[config.mk]
export PLATFORM = asap7
export DESIGN_NAME = regfile_2r1w_clr_flat
export DESIGN_NICKNAME = d
export VERILOG_FILES = /design/src/rtl/regfile_pkg.sv /design/src/rtl/regfile_2r1w_clr_if.sv /design/src/rtl/regfile_clear_seq.sv /design/src/rtl/regfile_2r1w_clr.sv /design/src/flat_wrapper.sv
export SDC_FILE = /design/constraint.sdc
export NUM_CORES = 2
export LEC_CHECK = 0
export BUFFER_PORTS_ARGS = -buffer_cell BUFx2_ASAP7_75t_R
export CELL_PAD_IN_SITES_DETAIL_PLACEMENT = 1
export CELL_PAD_IN_SITES_GLOBAL_PLACEMENT = 2
export CORE_ASPECT_RATIO = 1.4
export CORE_MARGIN = 3
export CORE_UTILIZATION = 43
export CORNER = TC
export DETAILED_ROUTE_END_ITERATION = 10
export GPL_TIMING_DRIVEN = 0
export PLACE_DENSITY = 0.91
export SKIP_CTS_REPAIR_TIMING = 1
export SYNTH_ARGS = -nofsm -noshare
export SYNTH_HDL_FRONTEND = slang
export SYNTH_SLANG_ARGS = --single-unit
[constraint.sdc]
# times in ps, capacitances in fF
create_clock -name Clk -period 431 [get_ports Clk]
set_input_delay 43.1 -clock Clk [delete_from_list [all_inputs] [get_ports Clk]]
set_output_delay 43.1 -clock Clk [all_outputs]
set_load 1 [all_outputs]
[src/rtl/regfile_pkg.sv]
// Shared definitions for the 2-read/1-write register file:
// state encoding, default widths and the byte-merge helper used by both
// the write path and the read bypass path.
package regfile_pkg;

  localparam int unsigned DEF_A_WIDTH  = 5;
  localparam int unsigned DEF_D_WIDTH  = 32;

  // Upper bound on data width supported by byte_merge; callers zero-extend
  // into this width and truncate the result back to their own width.
  localparam int unsigned MAX_D_WIDTH  = 1024;
  localparam int unsigned MAX_BE_WIDTH = MAX_D_WIDTH / 8;

  typedef enum logic {
    ST_CLEAR = 1'b0,
    ST_RUN   = 1'b1
  } state_t;

  // Replace the bytes of old_data selected by be with the matching bytes of new_data.
  function automatic logic [MAX_D_WIDTH-1:0] byte_merge(
    input logic [MAX_D_WIDTH-1:0]  old_data,
    input logic [MAX_D_WIDTH-1:0]  new_data,
    input logic [MAX_BE_WIDTH-1:0] be
  );
    logic [MAX_D_WIDTH-1:0] merged;
    merged = old_data;
    for (int i = 0; i < int'(MAX_BE_WIDTH); i++) begin
      if (be[i]) merged[8*i +: 8] = new_data[8*i +: 8];
    end
    return merged;
  endfunction

endpackage

[src/rtl/regfile_2r1w_clr_if.sv]
// Access bus of the register file: one write port, two read ports, Busy.
//   master : drives write/read requests, receives read data and Busy
//   slave  : the register file itself
interface regfile_2r1w_clr_if #(
  parameter int unsigned A_WIDTH = regfile_pkg::DEF_A_WIDTH,
  parameter int unsigned D_WIDTH = regfile_pkg::DEF_D_WIDTH
);

  logic                   WEn;
  logic [A_WIDTH-1:0]     WAddr;
  logic [D_WIDTH-1:0]     WData;
  logic [D_WIDTH/8-1:0]   WBe;
  logic                   REnA;
  logic [A_WIDTH-1:0]     RAddrA;
  logic [D_WIDTH-1:0]     RDataA;
  logic                   REnB;
  logic [A_WIDTH-1:0]     RAddrB;
  logic [D_WIDTH-1:0]     RDataB;
  logic                   Busy;

  modport master (
    output WEn, WAddr, WData, WBe,
    output REnA, RAddrA, REnB, RAddrB,
    input  RDataA, RDataB, Busy
  );

  modport slave (
    input  WEn, WAddr, WData, WBe,
    input  REnA, RAddrA, REnB, RAddrB,
    output RDataA, RDataB, Busy
  );

endinterface

[src/rtl/regfile_clear_seq.sv]
// Post-reset clear sequencer: walks every entry once, one per cycle, so the
// storage array needs no reset of its own.
//   Clk, Rst  : clock, synchronous active-high reset
//   busy      : registered, 1 while in CLEAR
//   clr_we_c  : clear write strobe for the current pointer (combinational)
//   clr_addr  : entry being cleared this cycle
module regfile_clear_seq
  import regfile_pkg::*;
#(
  parameter int unsigned A_WIDTH = DEF_A_WIDTH
) (
  input  logic               Clk,
  input  logic               Rst,
  output logic               busy,
  output logic               clr_we_c,
  output logic [A_WIDTH-1:0] clr_addr
);

  localparam logic [A_WIDTH-1:0] LAST_PTR = {A_WIDTH{1'b1}};

  state_t             state;
  logic [A_WIDTH-1:0] ptr;

  // State, pointer and Busy; Rst has priority over everything.
  always_ff @(posedge Clk) begin
    if (Rst) begin
      state <= ST_CLEAR;
      ptr   <= '0;
      busy  <= 1'b1;
    end else begin
      case (state)
        ST_CLEAR: begin
          ptr <= ptr + A_WIDTH'(1);
          if (ptr == LAST_PTR) begin
            state <= ST_RUN;
            busy  <= 1'b0;
          end
        end
        ST_RUN: begin
          busy <= 1'b0;
        end
        default: begin
          state <= ST_CLEAR;
          ptr   <= '0;
          busy  <= 1'b1;
        end
      endcase
    end
  end

  // No clear write on a reset edge: the sequence restarts from entry 0.
  assign clr_we_c = (state == ST_CLEAR) && !Rst;
  assign clr_addr = ptr;

endmodule

[src/rtl/regfile_2r1w_clr.sv]
// Register file, two registered read ports and one byte-enabled write port,
// with optional write-to-read bypass and hard-wired zero entry. Contents are
// zeroed by a one-entry-per-cycle sequence after reset.
//   Clk, Rst : clock, synchronous active-high reset
//   bus      : slave side of regfile_2r1w_clr_if (write, read A/B, Busy)
// D_WIDTH must be a multiple of 8 and no larger than regfile_pkg::MAX_D_WIDTH.
module regfile_2r1w_clr
  import regfile_pkg::*;
#(
  parameter int unsigned A_WIDTH  = DEF_A_WIDTH,
  parameter int unsigned D_WIDTH  = DEF_D_WIDTH,
  parameter bit          ZERO_REG = 1'b1,
  parameter bit          BYPASS   = 1'b1
) (
  input logic                  Clk,
  input logic                  Rst,
  regfile_2r1w_clr_if.slave    bus
);

  localparam int unsigned DEPTH    = 1 << A_WIDTH;
  localparam int unsigned BE_WIDTH = D_WIDTH / 8;

  logic [D_WIDTH-1:0] mem [DEPTH];

  logic               busy;
  logic               clr_we_c;
  logic [A_WIDTH-1:0] clr_addr;

  logic               wr_fire_c;
  logic [D_WIDTH-1:0] wr_merged_c;
  logic [D_WIDTH-1:0] rdata_a;
  logic [D_WIDTH-1:0] rdata_b;

  // Narrow wrapper around the package helper for this instance's widths.
  function automatic logic [D_WIDTH-1:0] merge(
    input logic [D_WIDTH-1:0]  old_data,
    input logic [D_WIDTH-1:0]  new_data,
    input logic [BE_WIDTH-1:0] be
  );
    return D_WIDTH'(byte_merge(MAX_D_WIDTH'(old_data),
                               MAX_D_WIDTH'(new_data),
                               MAX_BE_WIDTH'(be)));
  endfunction

  regfile_clear_seq #(
    .A_WIDTH (A_WIDTH)
  ) u_clear_seq (
    .Clk      (Clk),
    .Rst      (Rst),
    .busy     (busy),
    .clr_we_c (clr_we_c),
    .clr_addr (clr_addr)
  );

  // A user write takes effect only in RUN, outside reset, and never to a hard-wired zero entry.
  assign wr_fire_c   = bus.WEn && !busy && !Rst &&
                       !(ZERO_REG && (bus.WAddr == '0));
  assign wr_merged_c = merge(mem[bus.WAddr], bus.WData, bus.WBe);

  // Storage write port: clear sequencer has the port while busy.
  always_ff @(posedge Clk) begin
    if (clr_we_c) begin
      mem[clr_addr] <= '0;
    end else if (wr_fire_c) begin
      mem[bus.WAddr] <= wr_merged_c;
    end
  end

  // Read port A.
  always_ff @(posedge Clk) begin
    if (Rst || busy || !bus.REnA) begin
      rdata_a <= '0;
    end else if (ZERO_REG && (bus.RAddrA == '0)) begin
      rdata_a <= '0;
    end else if (BYPASS && wr_fire_c && (bus.WAddr == bus.RAddrA)) begin
      rdata_a <= wr_merged_c;
    end else begin
      rdata_a <= mem[bus.RAddrA];
    end
  end

  // Read port B.
  always_ff @(posedge Clk) begin
    if (Rst || busy || !bus.REnB) begin
      rdata_b <= '0;
    end else if (ZERO_REG && (bus.RAddrB == '0)) begin
      rdata_b <= '0;
    end else if (BYPASS && wr_fire_c && (bus.WAddr == bus.RAddrB)) begin
      rdata_b <= wr_merged_c;
    end else begin
      rdata_b <= mem[bus.RAddrB];
    end
  end

  assign bus.RDataA = rdata_a;
  assign bus.RDataB = rdata_b;
  assign bus.Busy   = busy;

endmodule

[src/flat_wrapper.sv]
// flat-port wrapper written by rule: the top's interface ports become plain ports
module regfile_2r1w_clr_flat import regfile_pkg::*;
#(
  parameter int unsigned A_WIDTH  = DEF_A_WIDTH,
  parameter int unsigned D_WIDTH  = DEF_D_WIDTH,
  parameter bit          ZERO_REG = 1'b1,
  parameter bit          BYPASS   = 1'b1
)
  (Clk, Rst, bus_WEn, bus_WAddr, bus_WData, bus_WBe, bus_REnA, bus_RAddrA, bus_REnB, bus_RAddrB, bus_RDataA, bus_RDataB, bus_Busy);
  regfile_2r1w_clr_if #(.A_WIDTH(A_WIDTH), .D_WIDTH(D_WIDTH)) bus_i ();
  input logic Clk;
  input logic Rst;
  input wire logic [$bits(bus_i.WEn)-1:0] bus_WEn;
  input wire logic [$bits(bus_i.WAddr)-1:0] bus_WAddr;
  input wire logic [$bits(bus_i.WData)-1:0] bus_WData;
  input wire logic [$bits(bus_i.WBe)-1:0] bus_WBe;
  input wire logic [$bits(bus_i.REnA)-1:0] bus_REnA;
  input wire logic [$bits(bus_i.RAddrA)-1:0] bus_RAddrA;
  input wire logic [$bits(bus_i.REnB)-1:0] bus_REnB;
  input wire logic [$bits(bus_i.RAddrB)-1:0] bus_RAddrB;
  output wire logic [$bits(bus_i.RDataA)-1:0] bus_RDataA;
  output wire logic [$bits(bus_i.RDataB)-1:0] bus_RDataB;
  output wire logic [$bits(bus_i.Busy)-1:0] bus_Busy;
  assign bus_i.WEn = bus_WEn;
  assign bus_i.WAddr = bus_WAddr;
  assign bus_i.WData = bus_WData;
  assign bus_i.WBe = bus_WBe;
  assign bus_i.REnA = bus_REnA;
  assign bus_i.RAddrA = bus_RAddrA;
  assign bus_i.REnB = bus_REnB;
  assign bus_i.RAddrB = bus_RAddrB;
  assign bus_RDataA = bus_i.RDataA;
  assign bus_RDataB = bus_i.RDataB;
  assign bus_Busy = bus_i.Busy;
  regfile_2r1w_clr #(.A_WIDTH(A_WIDTH), .D_WIDTH(D_WIDTH), .ZERO_REG(ZERO_REG), .BYPASS(BYPASS)) u_core (.Clk(Clk), .Rst(Rst), .bus(bus_i));
endmodule
==> results_dict.tcl <==
set metrics [dict create \
    crit_required_ps 516 \
    crit_slowest_cell "INVx1" \
    hp-start "bus_WData[29]" \
    yosysSeqAreaShare_pct 31.2 \
    first_pass_iters 6 \
    failed_checks "setup timing" \
    drtIter0Drc 3230 \
    core_area_sq_um 2360 \
    path_clk_slew_ps 25 \
    synth-seq-cells 1095 \
    max_stage_delay_ps 87 \
    cts_num_sinks 1095 \
    dp.final_hpwl_um 43600 \
    die_width_um 47.2 \
    ff2ff_path_depth 11 \
    max-vdd-ir-drop_mv 4.40 \
    crit_path_cell_trace "BUFx3 > BUFx3 > BUFx2 > BUFx2 > XNOR2x2 > AND5x1 > AND3x1 > INVx1 > OAI21x1" \
    synthToLayoutAreaGrowth_pct 6.05 \
    synth-async-reset-ratio_pct 0 \
    syn_area_per_cell_sq_um 0.126 \
    synthAdderAreaFrac_pct 0 \
    rows 212 \
    worstReg2RegStart "u_core.u_clear_seq.state" \
    htreeDepth 2 \
    synth_comb_area_leader "compound AO/OA/AOI/OAI gates" \
    cp.arrival_ps 533 \
    setup_violations 49 \
    drv_cap 0 \
    yosys.cell_types.count 33 \
    hold_end "u_core.mem[3][29]" \
    grt.overflow.total 0 \
    start_kind "input pin" \
    grt_pass1_vias 81800 \
    synthXorXnorAreaFrac_pct 0.204 \
    via_count 99100 \
    worstSkewPairLatency_ps 110 \
    period_minus_slack_ps 448 \
    r2r_setup_slack_ps 0.5 \
    start_util_pct 43.4 \
    power.leakage_nw 1010 \
    yosysWarningCount 1 \
    holdWs_ps 0.117 \
    status "finished, violations left" \
    layout-drive-gt1-share_pct 36.2 \
    cts.path.max_buffers 3 \
    grt_util_all_layers_pct 20.7 \
    n_antenna_cell 0 \
    route.m3.wl_um 25400 \
    drt-total-wl_um 55400 \
    io_pins 121 \
    ant_nets 0 \
    via_per_inst 11.0 \
    rsz0062_at_grt "false" \
    fin_area_sq_um 1090 \
    criticalPathCategory "input pin to flip-flop" \
    grt_start_max_net_pins 28 \
    wl_m4_um 8960 \
    io_buffers 110 \
    syn-num-nets 8215 \
    synth_compound_area_share_pct 36.2 \
    syn_area_sq_um 1020 \
    hold_path.class "input pin to flip-flop" \
    max_freq_mhz 2230 \
    holdPathStages 4 \
    cellPowerDensity_nw_per_um2 7470 \
    end_kind "flip-flop" \
    placed_area_sq_um 1050 \
    nets 8457 \
    yosys.area_share.simple_pct 22.0 \
    clockRootBuffer "BUFx16f" \
    cts_tree "built" \
    hold_violations 0 \
    clock_skew_ps 14.7 \
    setup-tns-final_ps -277 \
    worst-path-buf-inv 5 \
    period_share_pct 104 \
    rr_endpoint "u_core.mem[3][20]" \
    drc 0 \
    fin_ws_ps -17.2 \
    wl_per_cell_um 6.18 \
    worstPathMaxFanout 10 \
    syn_inst 8159 \
    numCtsBuffers 57 \
    relSlewSlack_pct 46.8 \
    gp_congestion 0.785 \
    dp.cells 8800 \
    tightest_slew_ps 170 \
    ys.flop_type "DFFHQNx1" \
    die_h_um 63.7 \
    wl_m2_um 13100 \
    dieArea_sq_um 3010 \
    grt_pass1_wl_um 68900 \
    maxSlewViolCount 0 \
    place_worst_setup_slack_ps -97.0 \
    instances_no_fill 8976 \
    crit_family "buffers and inverters" \
]
==> registers in the layout, summed over array words and instances, names as in the netlist <==
signal                       cells
u_core.mem                    1024
u_core.bus.RDataA               32
u_core.bus.RDataB               32
u_core.u_clear_seq.clr_addr      5
u_core.u_clear_seq.busy          1
u_core.u_clear_seq.state         1
==> Yosys cell counts, drive strengths merged, types with 41 or more instances <==
library cell	count	area, sq um
OAI21	54	6.30
OR4	45	4.59
OR3	472	41.3
NAND2	1490	132
AND3	181	15.8
BUF	972	78.5
OR5	103	12.0
NOR2	41	3.70
INV	651	28.5
OAI22	992	145
OA21	128	13.1
OA211	1521	177
OR2	51	4.46
DFFHQN	1095	319
AO21	122	10.7
==> cell families (layout without fill, tap and decap cells) <==
| kind of cell | Yosys count | in the layout |
|---|---|---|
| flip-flops | 1095 | 1095 |
| AO/OA/AOI/OAI | 2950 | 2950 |
| AND/OR/NAND/NOR | 2478 | 2478 |
| XOR/XNOR | 13 | 13 |
| buffers and inverters | 1623 | 1909 |
==> worst max-delay path by stage <==
| stage | from | end | slack (ps) | cells after the start |
|---|---|---|---|---|
| after global routing | u_core.u_clear_seq.state | u_core.mem[15][15] | 1 | 10 |
| after global placement | bus_WAddr[1] | u_core.mem[16][22] | -95 | 12 |
| after detailed placement | bus_WAddr[1] | u_core.mem[16][22] | -97 | 12 |
| after CTS | u_core.u_clear_seq.busy | u_core.mem[12][14] | -44 | 9 |
| after floorplan | bus_WAddr[2] | u_core.mem[22][10] | 50 | 12 |
| final | bus_WAddr[0] | u_core.bus.RDataB[11] | -17 | 9 |
==> power breakdown <==
group,switching [mW],internal [mW]
clock,1.21,1.53
combinational,1.15,0.724
sequential,0.219,3.29
==> stage by stage <==
step / util [%] / power, mW
2_1_floorplan: - / 4.91
3_3_place_gp: 44.4 / 5.35
3_5_place_dp: 44.4 / 5.38
4_1_cts: 45.8 / 7.96
5_1_grt: 46.1 / 8.13
6_report: 46.1 / 8.12
==> final cells by class <==
type                            count  area (sq um)
Sequential cell                  1095           319
Inverter                          651          28.5
Buffer                            972          78.7
Fill cell                       15200          1270
Tap cell                          531          15.5
Timing Repair Buffer              183          13.5
Multi-Input combinational cell   5441           598
Clock inverter                     29          4.05
Clock buffer                       74          28.5
==> cells in the final DEF (no fill, tap or decap), types with 128 or more instances in the layout <==
master	n
DFFHQNx1	1094
AND3x1	181
INVx1	649
OR3x1	472
BUFx3	275
OAI22x1	992
BUFx2	818
OA211x2	1521
NAND2x1	1459
OA21x2	128
==> layer usage <==
metal  track usage [%]  share of wire (%)  vias up
M1                   -                  -    30200
M2                33.1                 24    53900
M3                41.6                 46    11600
M4                10.4                 16     3215
M5                17.2                 14      224
M6                   0               0.36       42
M7               0.173               0.17        -
==> worst reg2reg max path: cells and delay by family, from the launching register on <==
family | cells | stage delay, ps
buffers and inverters | 5 | 149
AOI/OAI and AO/OA | 2 | 72
DFF | 1 | 63
and+or+nand+nor | 4 | 123
No activity file was read; power rests on OpenSTA's default activity.
